--- config.mk ---
export PLATFORM = ihp-sg13g2
export DESIGN_NAME = bp_resolve_queue
export DESIGN_NICKNAME = d
export VERILOG_FILES = /design/src/rtl/bp_resolve_queue_pkg.sv /design/src/rtl/bp_entry_fifo.sv /design/src/rtl/bp_resolve_queue.sv
export SDC_FILE = /design/constraint.sdc
export NUM_CORES = 1
export LEC_CHECK = 0
export BUFFER_PORTS_ARGS = -buffer_cell sg13g2_buf_2
export CORE_ASPECT_RATIO = 1.1
export CORE_MARGIN = 30
export CORE_UTILIZATION = 35
export DETAILED_ROUTE_END_ITERATION = 8
export PLACE_DENSITY = 0.61
export SLEW_MARGIN = 10
export SYNTH_ARGS = -nofsm -noshare
export SYNTH_HDL_FRONTEND = slang
export SYNTH_SLANG_ARGS = --single-unit
export TNS_END_PERCENT = 1
--- constraint.sdc ---
create_clock -name clk -period 2 [get_ports clk]
set_input_delay 0.4 -clock clk [delete_from_list [all_inputs] [get_ports clk]]
set_output_delay 0.4 -clock clk [all_outputs]
set_load 0.005 [all_outputs]
--- src/rtl/bp_resolve_queue_pkg.sv ---
// Shared branch-prediction types and helpers: the in-flight entry layout,
// the sequential PC step, and the prediction-versus-outcome compare.
package bp_resolve_queue_pkg;

    localparam logic [31:0] PC_STEP = 32'd4;

    typedef struct packed {
        logic [31:0] pc;
        logic        pred_taken;
        logic [31:0] pred_target;
    } bp_entry_t;

    // A prediction is wrong if the direction differs, or if both agree on
    // taken but the predicted target does not match the real one. The
    // predicted target is irrelevant for a correct not-taken prediction.
    function automatic logic is_mispredict(input bp_entry_t  entry,
                                           input logic       taken,
                                           input logic [31:0] target);
        logic mis;
        mis = 1'b0;
        if (entry.pred_taken != taken) begin
            mis = 1'b1;
        end else if (taken && (entry.pred_target != target)) begin
            mis = 1'b1;
        end else begin
            mis = 1'b0;
        end
        return mis;
    endfunction

endpackage

--- src/rtl/bp_entry_fifo.sv ---
// Pointer-based in-order storage for in-flight branch entries.
// 'discard' empties the queue by moving the write pointer onto the read
// pointer as it stands after any same-cycle pop.
module bp_entry_fifo
    import bp_resolve_queue_pkg::*;
#(
    parameter int DEPTH    = 4,
    parameter int PTR_BITS = $clog2(DEPTH)
) (
    input  logic                clk,
    input  logic                rst_n,
    input  logic                push,
    input  bp_entry_t           push_data,
    input  logic                pop,
    input  logic                discard,
    output bp_entry_t           pop_data,
    output logic [PTR_BITS:0]   count
);

    bp_entry_t           mem_r [DEPTH];
    logic [PTR_BITS-1:0] wr_ptr_r;
    logic [PTR_BITS-1:0] rd_ptr_r;
    logic [PTR_BITS:0]   count_r;
    logic [PTR_BITS-1:0] rd_next_s;
    logic [PTR_BITS-1:0] wr_next_s;
    logic [PTR_BITS:0]   count_next_s;

    assign pop_data = mem_r[rd_ptr_r];
    assign count    = count_r;

    // Next pointer and occupancy values; discard overrides push/pop accounting.
    always_comb begin
        rd_next_s    = rd_ptr_r;
        wr_next_s    = wr_ptr_r;
        count_next_s = count_r;
        if (pop) begin
            rd_next_s = rd_ptr_r + PTR_BITS'(1);
        end else begin
            rd_next_s = rd_ptr_r;
        end
        if (discard) begin
            wr_next_s    = rd_next_s;
            count_next_s = {(PTR_BITS+1){1'b0}};
        end else begin
            if (push) begin
                wr_next_s = wr_ptr_r + PTR_BITS'(1);
            end else begin
                wr_next_s = wr_ptr_r;
            end
            case ({push, pop})
                2'b10:   count_next_s = count_r + (PTR_BITS+1)'(1);
                2'b01:   count_next_s = count_r - (PTR_BITS+1)'(1);
                default: count_next_s = count_r;
            endcase
        end
    end

    // Pointer and occupancy registers.
    always_ff @(posedge clk) begin
        if (!rst_n) begin
            wr_ptr_r <= {PTR_BITS{1'b0}};
            rd_ptr_r <= {PTR_BITS{1'b0}};
            count_r  <= {(PTR_BITS+1){1'b0}};
        end else begin
            wr_ptr_r <= wr_next_s;
            rd_ptr_r <= rd_next_s;
            count_r  <= count_next_s;
        end
    end

    // Entry storage; contents are don't-care until written, so no reset.
    always_ff @(posedge clk) begin
        if (push && !discard) begin
            mem_r[wr_ptr_r] <= push_data;
        end
    end

endmodule

--- src/rtl/bp_resolve_queue.sv ---
// In-order branch resolve tracker. Holds fetch-time predictions, compares
// the oldest one against the execute outcome, and emits a one-cycle
// predictor update plus a redirect on mispredict (discarding younger work).
module bp_resolve_queue
    import bp_resolve_queue_pkg::*;
#(
    parameter int DEPTH    = 4,
    parameter int PTR_BITS = $clog2(DEPTH),
    parameter int CNT_BITS = 16
) (
    input  logic                clk,
    input  logic                rst_n,
    input  logic                push_en_i,
    input  logic [31:0]         push_pc_i,
    input  logic                push_pred_taken_i,
    input  logic [31:0]         push_pred_target_i,
    input  logic                resolve_en_i,
    input  logic                resolve_taken_i,
    input  logic [31:0]         resolve_target_i,
    input  logic                flush_i,
    output logic                full_o,
    output logic                empty_o,
    output logic                update_en_o,
    output logic [31:0]         update_pc_o,
    output logic                update_taken_o,
    output logic                mispredict_o,
    output logic [31:0]         redirect_pc_o,
    output logic [CNT_BITS-1:0] mispredict_cnt_o,
    output logic                err_o
);

    bp_entry_t           push_entry_s;
    bp_entry_t           head_s;
    logic [PTR_BITS:0]   count_s;
    logic                full_s;
    logic                empty_s;
    logic                resolve_ok_s;
    logic                mis_s;
    logic                push_ok_s;
    logic                err_set_s;
    logic [31:0]         redirect_s;

    logic                update_en_r;
    logic [31:0]         update_pc_r;
    logic                update_taken_r;
    logic                mispredict_r;
    logic [31:0]         redirect_pc_r;
    logic [CNT_BITS-1:0] cnt_r;
    logic                err_r;

    assign push_entry_s = '{pc: push_pc_i, pred_taken: push_pred_taken_i,
                            pred_target: push_pred_target_i};

    bp_entry_fifo #(
        .DEPTH    (DEPTH),
        .PTR_BITS (PTR_BITS)
    ) u_fifo (
        .clk       (clk),
        .rst_n     (rst_n),
        .push      (push_ok_s),
        .push_data (push_entry_s),
        .pop       (resolve_ok_s),
        .discard   (flush_i | mis_s),
        .pop_data  (head_s),
        .count     (count_s)
    );

    // Occupancy flags come straight from the count (pre-resolve view).
    always_comb begin
        full_s  = (count_s == (PTR_BITS+1)'(DEPTH));
        empty_s = (count_s == {(PTR_BITS+1){1'b0}});
    end

    assign full_o  = full_s;
    assign empty_o = empty_s;

    // Resolve qualification, compare, wrong-path push suppression and error detection.
    always_comb begin
        resolve_ok_s = 1'b0;
        mis_s        = 1'b0;
        push_ok_s    = 1'b0;
        err_set_s    = 1'b0;
        redirect_s   = 32'h0000_0000;
        if (flush_i) begin
            resolve_ok_s = 1'b0;
            mis_s        = 1'b0;
            push_ok_s    = 1'b0;
            err_set_s    = 1'b0;
        end else begin
            resolve_ok_s = resolve_en_i && !empty_s;
            mis_s        = resolve_ok_s &&
                           is_mispredict(head_s, resolve_taken_i, resolve_target_i);
            // A push alongside a mispredict is wrong-path work, not an overflow.
            push_ok_s    = push_en_i && !full_s && !mis_s;
            err_set_s    = (push_en_i && full_s && !mis_s) ||
                           (resolve_en_i && empty_s);
        end
        if (resolve_taken_i) begin
            redirect_s = resolve_target_i;
        end else begin
            redirect_s = head_s.pc + PC_STEP;
        end
    end

    // Registered update/redirect pulses, statistics and sticky error.
    always_ff @(posedge clk) begin
        if (!rst_n) begin
            update_en_r    <= 1'b0;
            update_pc_r    <= 32'h0000_0000;
            update_taken_r <= 1'b0;
            mispredict_r   <= 1'b0;
            redirect_pc_r  <= 32'h0000_0000;
            cnt_r          <= {CNT_BITS{1'b0}};
            err_r          <= 1'b0;
        end else begin
            update_en_r  <= resolve_ok_s;
            mispredict_r <= mis_s;
            if (resolve_ok_s) begin
                update_pc_r    <= head_s.pc;
                update_taken_r <= resolve_taken_i;
            end else begin
                update_pc_r    <= update_pc_r;
                update_taken_r <= update_taken_r;
            end
            if (mis_s) begin
                redirect_pc_r <= redirect_s;
            end else begin
                redirect_pc_r <= redirect_pc_r;
            end
            if (mis_s && (cnt_r != {CNT_BITS{1'b1}})) begin
                cnt_r <= cnt_r + CNT_BITS'(1);
            end else begin
                cnt_r <= cnt_r;
            end
            if (err_set_s) begin
                err_r <= 1'b1;
            end else begin
                err_r <= err_r;
            end
        end
    end

    assign update_en_o      = update_en_r;
    assign update_pc_o      = update_pc_r;
    assign update_taken_o   = update_taken_r;
    assign mispredict_o     = mispredict_r;
    assign redirect_pc_o    = redirect_pc_r;
    assign mispredict_cnt_o = cnt_r;
    assign err_o            = err_r;

endmodule

==> summary.md, run 1 <==
| Metric | Value |
|---|---|
| Diode count | `0` |
| Crit path arrival time | `2.28 ns` |
| Initial core utilization | `0.354` |
| Fin crit share | `1.06` |
| Reg-to-reg endpoint | `u_fifo.mem_r[1][14]` |
| WP data required | `around 2.2 ns` |
| Fmax | `473 MHz` |
| Die width | `348 um` |
| Reg-to-reg slack, setup | `-0.12 ns` |
| Maximum clock insertion buffer count | `3` |
| Sequential share of the synthesized area | `0.538` |
| Post-synthesis register bit count | `351` |
| First-pass GRT wire length | `~110000 um` |
| Most frequent cells in the layout | `tiehi, dfrbpq_1, mux2_1, buf_2, buf_1` |
| GRT Util Overall | `0.0724` |
| Type of origin of the critical path | `flop` |
| Die Height | `about 380 um` |
| CP endpoint kind | `flop` |
| Initial antenna violation count | `1` |
| Drt wl/cell | `about 34 um` |
| Main synth FF type | `dfrbpq_1` |
| CORE AREA | `about 90000 sq um` |
| Failing checks | `setup timing` |
| Syn-to-layout area delta | `28.1%` |
| TritonRoute pass-1 iters | `5` |
| Hold depth | `2` |
| Sw Pwr | `3.32 mW` |
| Via count | `~12k` |
| Clock Skew | `~0.011 ns` |
| IO buf count | `between 150 and 200` |
| Num ports | `between 150 and 200` |
| Layout Cells excl Fill | `~2.2k` |
| Synth area leader | `dfrbpq_1` |
| Placed insts | `2088` |
| Max-Cap Viols | `0` |
| NumNets Final | `about 2.3k` |
| Total wire length | `roughly 74000 um` |
| Most common cell on crit path | `buf_8` |
| FF+latch area | `~17000 sq um` |
| Synth Instances | `approximately 1.4k` |
| Power density over the cells | `467 nW/um^2` |
| Post-Layout Inst Area | `41000 sq um` |
| Delay-heaviest family, CP | `buffers and inverters` |
| DRC violations left | `0` |
| Iteration-0 DRC Markers | `455` |
| FP Rows | `83` |
| Fraction of layout instances using a drive strength above 1 | `0.183` |
| Dpl cell area | `between 30000 and 40000 sq um` |
| Cell Chain, Critical Path | `buf_8, mux4_1, xnor2_1, nand4_1, buf_2, nor4_2, and4_1, nand3_1, buf_4, a21oi_2, buf_8, buf_8, buf_8, mux2_1` |
| Synth top area share | `0.538` |
| Status | `complete, but fails checks` |
| Largest stage delay on the critical path | `approximately 0.25 ns` |
| Maximum vdd drop | `7.12 mV` |
| H-tree depth | `3` |
| Synth area leaders | `dfrbpq_1, mux2_1, mux4_1` |
| Final hold violation count | `0` |
| Net Sw Frac | `0.174` |
| Synth warn | `1` |
| DP HPWL | `60000 um` |
| P_int | `15.8 mW` |
| Commonest non-fill, non-tap cell in the layout | `tiehi` |
| TNS Setup | `-22.92 ns` |
| Fill cells | `a little over 5k` |
| Clk slew on worst S/H paths | `roughly 0.02 ns` |
| Worst slew pin tran | `approximately 0.33 ns` |
| Setup-failing EPs final | `around 290` |
| Design Power | `19.1 mW` |
| Vias in the first global route | `13.3k` |
| Area of the multi-input gates | `between 10000 and 15000 sq um` |
| Final worst setup slack | `-0.116 ns` |
| Final Slew Violations | `0` |
| Clock latency on the worst-skew pair | `0.29 ns` |
| Setup slack after placement | `-0.461 ns` |
| Root Driver | `buf_16` |
| Vias per cell | `roughly 5.6` |
| Max Fanout on Critical Path | `5` |
| Mapped cell area | `~32000 sq um` |
| CTS Buf Count | `53` |
| Critical path class | `flop to flop` |
| Worst path slowest cell | `dfrbpq_2` |
| Worst Hold Class | `flop to flop` |
| Die area | `~130000 sq um` |
| Tmin final | `2.12 ns` |
| Max-fanout violation count | `0` |
| Gp weighted congestion | `0.570` |
| Endpoint, Worst Hold | `update_pc_o[28]` |
| CTS sink count | `roughly 350` |
| Hold Startpoint | `update_pc_o[28]` |
| Combinational Power Share | `0.099` |
| Clock power share | `0.331` |
| CP Buf/Inv Count | `6` |
| Sequential power share | `0.570` |
| Synth cell types | `36` |
| Rel. slew slack | `0.870` |
| GR Overflow Total | `0` |
| Static leakage | `roughly 3400 nW` |
| R2r worst-path depth | `14` |
| Tap Cells | `0` |
| RSZ-0062 raised after global routing | `true` |
| Number of nets still failing antenna checks after routing | `0` |
| Beginning of the worst register-to-register path | `u_fifo.rd_ptr_r[0]` |
| CTS tree | `built` |
| Largest net degree at the start of global routing | `9` |
| Mean Syn Cell Area | `~23 sq um` |
power by group through the flow:
stage	sequential, mW	clock [mW]	combinational (mW)
finish	10.9	6.32	1.90
global route	11.0	6.63	2.08
detailed placement	11.0	0	1.85
global placement	11.0	0	1.83
floorplan	10.8	0	1.30
CTS	10.9	6.36	1.89
kinds of logic (layout without fill, tap and decap cells):
logic type             after synthesis  count (layout)  synth area share
buffers and inverters              154             555            0.0620
XOR/XNOR                            57              57            0.0259
flip-flops                         351             351             0.538
AND/OR/NAND/NOR                    324             324            0.0890
AO/OA/AOI/OAI                      164             164            0.0485
multiplexers                       356             356             0.236
other                                1             351          0.000227
sequential cells by signal, indices dropped and copies added (netlist names):
signal	cells
err_o	1
mispredict_cnt_o	16
mispredict_o	1
redirect_pc_o	32
u_fifo.count	3
u_fifo.mem_r	260
u_fifo.rd_ptr_r	2
u_fifo.wr_ptr_r	2
update_en_o	1
update_pc_o	32
update_taken_o	1
synth_stat cells (21+ instances only):
| cell type | count |
|---|---|
| dfrbpq_1 | 351 |
| mux2_1 | 301 |
| nand2_1 | 106 |
| a21oi_1 | 83 |
| o21ai_1 | 64 |
| buf_1 | 58 |
| mux4_1 | 55 |
| nor2_1 | 45 |
| nand3_1 | 39 |
| and2_1 | 34 |
| xnor2_1 | 33 |
| inv_1 | 26 |
| xor2_1 | 24 |
| buf_2 | 22 |
| buf_8 | 21 |
area by class of cell:
type	count	share of cell area
repair buffers	470	0.136
flip-flops and latches	351	0.420
clock buffers	57	0.0631
inverters	27	0.00363
clock inverters	1	0.000133
tie cells	351	0.0622
multi-input cells	901	0.315
layer usage:
| metal | share of wire | up-vias | wire length, um | global-route usage |
|---|---|---|---|---|
| Metal1 | - | 6481 | - | - |
| Metal2 | 0.47 | 5445 | 34500 | 0.154 |
| Metal3 | 0.52 | 139 | 38400 | 0.136 |
| Metal4 | 0.013 | 4 | 974 | 0.000897 |
| Metal5 | 0.00037 | - | 27 | 0 |
stage by stage:
step / util / hold slack [ns]
after global placement: 0.415 / 0.286
final: 0.454 / 0.294
after floorplan: - / 0.280
after global routing: 0.454 / 0.278
after CTS: 0.452 / 0.278
after detailed placement: 0.415 / 0.288
worst register-to-register path: stages, from the launching register on:
cell	delay, ns
dfrbpq_2	0.25
buf_8	0.11
mux4_1	0.24
xnor2_1	0.10
nand4_1	0.13
buf_2	0.12
nor4_2	0.10
and4_1	0.19
nand3_1	0.09
buf_4	0.11
a21oi_2	0.11
buf_8	0.12
buf_8	0.08
buf_8	0.07
mux2_1	0.16
worst max path at each step:
stage / from / end / slack [ns] / cells after the start
detailed placement: u_fifo.rd_ptr_r[0] / u_fifo.mem_r[1][14] / -0.46 / 13
CTS: u_fifo.rd_ptr_r[0] / u_fifo.mem_r[1][39] / -0.16 / 14
global placement: u_fifo.rd_ptr_r[0] / u_fifo.mem_r[1][18] / -0.41 / 13
floorplan: u_fifo.rd_ptr_r[0] / u_fifo.mem_r[1][25] / 0.07 / 14
finish: u_fifo.rd_ptr_r[0] / u_fifo.mem_r[1][14] / -0.12 / 14
global route: u_fifo.rd_ptr_r[0] / u_fifo.mem_r[1][4] / -0.28 / 14
what timing repair did:
item,in CTS,in global routing
gates resized for setup,76,21
setup buffers,9,3
hold buffers,0,0
pin swaps,22,18
setup endpoints to repair,315,314
No activity file was read; power rests on OpenSTA's default activity.
==> run 2, diff against run 1 <==
--- a/config.mk
+++ b/config.mk
@@ -6,7 +6,6 @@
 export NUM_CORES = 1
 export LEC_CHECK = 0
 export BUFFER_PORTS_ARGS = -buffer_cell sg13g2_buf_2
-export CORE_ASPECT_RATIO = 1.1
 export CORE_MARGIN = 30
 export CORE_UTILIZATION = 35
 export DETAILED_ROUTE_END_ITERATION = 8
==> run 2 against run 1 <==
Compared with the run above:
- the run still ends with setup timing unresolved
- total power is essentially flat
- combinational power is essentially flat
- worst setup slack lost 0.056 ns
- sequential cell count is the same
- critical path depth shrank 1
- sequential share of layout area shrank 0.10 points
- wire length grew 0.39%
- clock power is essentially flat
- critical path type unchanged
- highest routed layer unchanged
==> summary.md, run 2 (synthesized netlist as in run 1, its figures left out) <==
| Metric | Value |
|---|---|
| Setup slack after placement | `-0.542 ns (-0.0815 ns)` |
| Iteration-0 DRC Markers | `411 (-9.7%)` |
| Crit path arrival time | `2.33 ns (+0.05 ns)` |
| Diode count | `0 (unchanged)` |
| Max-Cap Viols | `0 (unchanged)` |
| R2r worst-path depth | `13 (-1)` |
| CTS tree | `built` |
| Status | `complete, but fails checks` |
| Total wire length | `74200 um (+0.39%)` |
| Hold Startpoint | `update_pc_o[30]` |
| Fmax | `460 MHz (-2.6%)` |
| Via count | `12.2k (+0.90%)` |
| Max-fanout violation count | `0 (unchanged)` |
| Syn-to-layout area delta | `28.4%` |
| Final worst setup slack | `-0.173 ns (-0.0563 ns)` |
| CP endpoint kind | `flop` |
| Die area | `131000 sq um (about the same)` |
| FP Rows | `79 (-4.8%)` |
| Type of origin of the critical path | `flop` |
| Cts hold-fix bufs | `0 (unchanged)` |
| CTS Buf Count | `53 (unchanged)` |
| Reg-to-reg endpoint | `u_fifo.mem_r[0][52]` |
| H-tree depth | `3 (unchanged)` |
| Critical path class | `flop to flop` |
| Setup-failing EPs final | `292 (+1.4%)` |
| Worst slew pin tran | `0.324 ns (-0.00146 ns)` |
| Gp weighted congestion | `0.566 (-0.74%)` |
| Beginning of the worst register-to-register path | `u_fifo.rd_ptr_r[0]` |
| Failing checks | `setup timing` |
| Clock Skew | `0.0114 ns (+0.000436 ns)` |
| Number of nets still failing antenna checks after routing | `0 (unchanged)` |
| Die Height | `362 um (-3.9%)` |
| DRC violations left | `0 (unchanged)` |
| WP data required | `2.16 ns (about the same)` |
| TritonRoute pass-1 iters | `4 (-1)` |
| Worst Hold Class | `flop to flop` |
| IO buf count | `188 (unchanged)` |
| Drt wl/cell | `34.3 um (+0.11%)` |
| Num ports | `189 (unchanged)` |
| Maximum clock insertion buffer count | `3 (unchanged)` |
| Clock latency on the worst-skew pair | `0.29 ns (about the same)` |
| Endpoint, Worst Hold | `update_pc_o[30]` |
| Final hold violation count | `0 (unchanged)` |
| CTS sink count | `351 (unchanged)` |
| CORE AREA | `90200 sq um (about the same)` |
| GRT Util Overall | `0.0724 (about the same)` |
| Util after Layout | `0.455 (+0.00130)` |
| First-pass GRT wire length | `107000 um (+0.37%)` |
| Fin crit share | `1.09 (+0.0281)` |
| Power density over the cells | `466 nW/um^2 (-0.15%)` |
| Rel. slew slack | `0.871 (about the same)` |
| Max Fanout on Critical Path | `8 (+3)` |
| Vias in the first global route | `13.5k (+1.4%)` |
| Most flop-heavy register | `u_fifo.mem_r` |
| NumNets Final | `2264 (+0.27%)` |
| Design Power | `19.1 mW (about the same)` |
| Largest net degree at the start of global routing | `9 (unchanged)` |
| Initial core utilization | `0.355 (about the same)` |
| Fraction of layout instances using a drive strength above 1 | `0.193 (+0.0101)` |
| Hold depth | `2 (unchanged)` |
| RSZ-0062 raised after global routing | `true` |
| Maximum vdd drop | `7.51 mV (+5.5%)` |
| Die width | `362 um (+4.0%)` |
| Crit. Startpoint | `u_fifo.rd_ptr_r[0]` |
| GR Overflow Total | `0 (unchanged)` |
| Max reg flops | `260 (unchanged)` |
| TNS Setup | `-32.64 ns (-9.71 ns)` |
| Root Driver | `buf_16` |
| Reg-to-reg slack, setup | `-0.17 ns (-0.06 ns)` |
| Final Slew Violations | `0 (unchanged)` |
| Most frequent cells in the layout | `tiehi, dfrbpq_1, mux2_1, buf_2, buf_1` |
| Commonest non-fill, non-tap cell in the layout | `tiehi` |
| Vias per cell | `5.63 (+0.62%)` |
| Tap Cells | `0 (unchanged)` |
| DP HPWL | `60200 um (+0.45%)` |
| Static leakage | `3370 nW (-0.25%)` |
| Initial antenna violation count | `0 (-1)` |
| Tmin final | `2.17 ns (+0.0563 ns)` |
| Clk slew on worst S/H paths | `0.03 ns (about the same)` |
## run 2: cell count changes in the layout (fill, tap and decap cells not counted), sizes merged
cell	delta
buf	+6
## run 2: per-layer routing
| metal | up-vias | track usage | share of wire | wire [um] |
|---|---|---|---|---|
| Metal3 | 134 | 0.142 | 0.53 | 39600 |
| Metal2 | 5531 | 0.147 | 0.46 | 34000 |
| Metal5 | - | 0 | 0.0010 | 77 |
| Metal1 | 6496 | - | - | - |
| Metal4 | 17 | 0.000351 | 0.0080 | 592 |
## run 2: stage by stage
| stage | std cells | area (sq um) | hold slack (ns) |
|---|---|---|---|
| after floorplan | 1757 | 34500 | 0.280 |
| after global placement | 2095 | 37600 | 0.286 |
| after detailed placement | 2096 | 37600 | 0.290 |
| after CTS | 2161 | 40800 | 0.269 |
| after global routing | 2164 | 41000 | 0.267 |
| final | 2164 | 41000 | 0.296 |
## run 2: how the worst max path moves through the flow
stage	endpoint	slack, ns	cells past startpoint
after floorplan	u_fifo.mem_r[1][25]	0.07	14
after global placement	u_fifo.mem_r[1][2]	-0.26	14
after detailed placement	u_fifo.mem_r[2][12]	-0.54	15
after CTS	redirect_pc_o[23]	-0.18	16
after global routing	u_fifo.mem_r[0][38]	-0.33	14
final	u_fifo.mem_r[0][52]	-0.17	13
## run 2: report_power, final
part / total, mW / switching (mW) / internal, mW
sequential: 10.9 / 0.300 / 10.6
combinational: 1.93 / 0.873 / 1.06
clock: 6.31 / 2.16 / 4.14
## run 2: cell type report
cell class	instances	area, sq um
Tie cell	351	2550
Inverter	27	149
Multi-Input combinational cell	901	12900
Sequential cell	351	17200
Timing Repair Buffer	476	5650
Fill cell	5160	49100
Clock buffer	57	2590
Clock inverter	1	5.44
## run 2: worst max-delay path: stages, from the launching register on
cell and delay [ns]:
dfrbpq_2 0.21, buf_16 0.09, buf_2 0.10, mux4_1 0.25
nor2b_1 0.10, or3_1 0.16, nor4_2 0.14, and4_1 0.19
buf_1 0.08, and3_2 0.17, o21ai_1 0.15, buf_4 0.16
buf_4 0.11, mux2_1 0.14
## run 2: timing repair
item,4_1_cts,5_1_grt
setup buffers,8,3
gates cloned,0,0
pin swaps,39,18
gates resized for setup,67,33
setup endpoints to repair,314,313
==> run 3, diff against run 2 <==
--- a/config.mk
+++ b/config.mk
@@ -10,6 +10,7 @@
 export CORE_UTILIZATION = 35
 export DETAILED_ROUTE_END_ITERATION = 8
 export PLACE_DENSITY = 0.61
+export REMOVE_ABC_BUFFERS = 1
 export SLEW_MARGIN = 10
 export SYNTH_ARGS = -nofsm -noshare
 export SYNTH_HDL_FRONTEND = slang
==> run 3 against run 2 <==
Compared with the run above:
- the run still ends with setup timing unresolved
- wire length shrank 0.37%
- die area is the same
- worst setup slack lost 0.083 ns
- critical path type unchanged
- largest cell class unchanged
- largest power group unchanged
==> summary.md, run 3 (synthesized netlist as in run 1, its figures left out) <==
| Metric | Value |
|---|---|
| Syn-to-layout area delta | `26.9%` |
| Crit path arrival time | `2.39 ns (+0.06 ns)` |
| Rel. slew slack | `0.872 (+0.00129)` |
| Placed insts | `2059 (-1.8%)` |
| Diode count | `0 (unchanged)` |
| FF+latch area | `17200 sq um (unchanged)` |
| FP Rows | `79 (unchanged)` |
| Area of the multi-input gates | `12800 sq um (-0.69%)` |
| Commonest non-fill, non-tap cell in the layout | `tiehi` |
| Die area | `131000 sq um (unchanged)` |
| Fill cells | `5207 (+0.91%)` |
| R2r worst-path depth | `14 (+1)` |
| Final hold violation count | `0 (unchanged)` |
| Static leakage | `3390 nW (+0.48%)` |
| Final Slew Violations | `0 (unchanged)` |
| Die width | `362 um (unchanged)` |
| Combinational Power Share | `0.101 (about the same)` |
| Max-fanout violation count | `0 (unchanged)` |
| CP endpoint kind | `flop` |
| Vias per cell | `5.71 (+1.6%)` |
| IO buf count | `188 (unchanged)` |
| Max Fanout on Critical Path | `8 (unchanged)` |
| Dpl cell area | `37200 sq um (-1.0%)` |
| H-tree depth | `3 (unchanged)` |
| Net Sw Frac | `0.174 (-0.000755)` |
| Via count | `12.2k (-0.090%)` |
| Fmax | `443 MHz (-3.7%)` |
| DRC violations left | `0 (unchanged)` |
| GR Overflow Total | `0 (unchanged)` |
| Beginning of the worst register-to-register path | `u_fifo.rd_ptr_r[0]` |
| Type of origin of the critical path | `flop` |
| Reg-to-reg endpoint | `redirect_pc_o[29]` |
| CTS Buf Count | `53 (unchanged)` |
| Cts hold-fix bufs | `0 (unchanged)` |
| Final worst setup slack | `-0.255 ns (-0.0828 ns)` |
| Initial antenna violation count | `1 (+1)` |
| Num ports | `189 (unchanged)` |
| Total wire length | `73900 um (-0.37%)` |
| Worst Hold Class | `flop to flop` |
| Fin crit share | `1.13 (+0.0414)` |
| NumNets Final | `2229 (-1.5%)` |
| Maximum clock insertion buffer count | `3 (unchanged)` |
| CORE AREA | `90200 sq um (unchanged)` |
| Iteration-0 DRC Markers | `451 (+9.7%)` |
| Root Driver | `buf_16` |
| Most flop-heavy register | `u_fifo.mem_r` |
| Sw Pwr | `3.32 mW (-0.56%)` |
| Tmin final | `2.26 ns (+0.0828 ns)` |
| Max reg flops | `260 (unchanged)` |
| GRT Util Overall | `0.0721 (-0.000305)` |
| Failing checks | `setup timing` |
| Power density over the cells | `471 nW/um^2 (+1.1%)` |
| CTS tree | `built` |
| Number of nets still failing antenna checks after routing | `0 (unchanged)` |
| Layout Cells excl Fill | `2129 (-1.6%)` |
| CTS sink count | `351 (unchanged)` |
| RSZ-0062 raised after global routing | `true` |
| Worst slew pin tran | `0.321 ns (-0.00324 ns)` |
| Clock Skew | `0.0112 ns (-0.000212 ns)` |
| Setup-failing EPs final | `315 (+7.9%)` |
| Clock latency on the worst-skew pair | `0.28 ns (about the same)` |
| Tap Cells | `0 (unchanged)` |
| Initial core utilization | `0.355 (unchanged)` |
| Most frequent cells in the layout | `tiehi, dfrbpq_1, mux2_1, buf_2, buf_1` |
| TritonRoute pass-1 iters | `6 (+2)` |
| First-pass GRT wire length | `107000 um (-0.24%)` |
| Fraction of layout instances using a drive strength above 1 | `0.182 (-0.0109)` |
| Clock power share | `0.329 (about the same)` |
| Worst Setup EP | `redirect_pc_o[29]` |
| WP data required | `2.14 ns (-0.02 ns)` |
| Largest net degree at the start of global routing | `9 (unchanged)` |
| P_int | `15.8 mW (about the same)` |
| Status | `complete, but fails checks` |
| Gp weighted congestion | `0.555 (-1.8%)` |
| DP HPWL | `59800 um (-0.78%)` |
| Critical path class | `flop to flop` |
| Maximum vdd drop | `8.37 mV (+11%)` |
| Clk slew on worst S/H paths | `0.03 ns (about the same)` |
| Crit. Startpoint | `u_fifo.rd_ptr_r[0]` |
| Drt wl/cell | `34.7 um (+1.3%)` |
| Reg-to-reg slack, setup | `-0.26 ns (-0.08 ns)` |
| Sequential power share | `0.570 (about the same)` |
| Vias in the first global route | `13.5k (+0.31%)` |
| Die Height | `362 um (unchanged)` |
| Max-Cap Viols | `0 (unchanged)` |
| Post-Layout Inst Area | `40600 sq um (-1.2%)` |
run 3: cell count changes in the layout (fill, tap and decap cells not counted), moves of 4 or more:
cell	before	now
nor3_1	14	18
nor2_1	41	45
buf_1	146	125
nor3_2	6	2
nor2_2	4	0
buf_4	26	16
run 3: routing by layer:
layer / vias to the layer above / wire [um] / track usage
Metal5: - / 88 / 0
Metal4: 9 / 834 / 0.000701
Metal3: 157 / 42500 / 0.151
Metal2: 5594 / 30500 / 0.134
Metal1: 6407 / - / -
run 3: what timing repair did:
item	CTS	global route
pin swaps	19	15
gates resized for setup	50	19
setup buffers	10	2
setup endpoints to repair	315	315
run 3: worst min-delay path by stage:
stage / start / to / slack [ns] / cells after the start
2_1_floorplan: redirect_pc_o[19] / redirect_pc_o[19] / 0.28 / 2
3_3_place_gp: redirect_pc_o[19] / redirect_pc_o[19] / 0.28 / 2
3_5_place_dp: redirect_pc_o[19] / redirect_pc_o[19] / 0.29 / 2
4_1_cts: push_pred_target_i[21] / u_fifo.mem_r[3][21] / 0.27 / 2
5_1_grt: push_pred_target_i[21] / u_fifo.mem_r[1][21] / 0.28 / 2
6_report: redirect_pc_o[19] / redirect_pc_o[19] / 0.30 / 2
run 3: layout make-up:
type / instances / area share
Clock buffer: 57 / 0.0638
Timing Repair Buffer: 441 / 0.129
Multi-Input combinational cell: 901 / 0.316
Tie cell: 351 / 0.0628
Inverter: 27 / 0.00367
Clock inverter: 1 / 0.000134
Sequential cell: 351 / 0.424
run 3: critical path: stages (launching register included):
cell	delay, ns
dfrbpq_2	0.20
buf_2	0.11
buf_16	0.09
buf_8	0.10
buf_8	0.08
mux4_1	0.21
nand4_1	0.17
buf_4	0.13
nor4_2	0.18
and4_1	0.21
buf_1	0.10
nand3_1	0.10
xnor2_1	0.21
o21ai_1	0.13
o21ai_1	0.10
run 3: power by group through the flow:
stage                     logic, mW  clock network (mW)  registers (mW)
after detailed placement       1.88                   0            11.0
after global placement         1.86                   0            10.9
after CTS                      1.92                6.34            10.9
after global routing           2.11                6.58            10.9
final                          1.93                6.29            10.9
after floorplan                1.28                   0            10.8
run 3: through the flow:
step	util	total power [mW]	hold slack, ns	setup TNS, ns	worst slack (ns)
after floorplan	-	12.1	0.279	-1047.03	-4.17
after global placement	0.413	12.8	0.284	-110.88	-0.450
after detailed placement	0.413	12.8	0.290	-110.66	-0.458
after CTS	0.448	19.1	0.274	-67.01	-0.270
after global routing	0.450	19.6	0.283	-103.55	-0.380
final	0.450	19.1	0.297	-57.29	-0.255
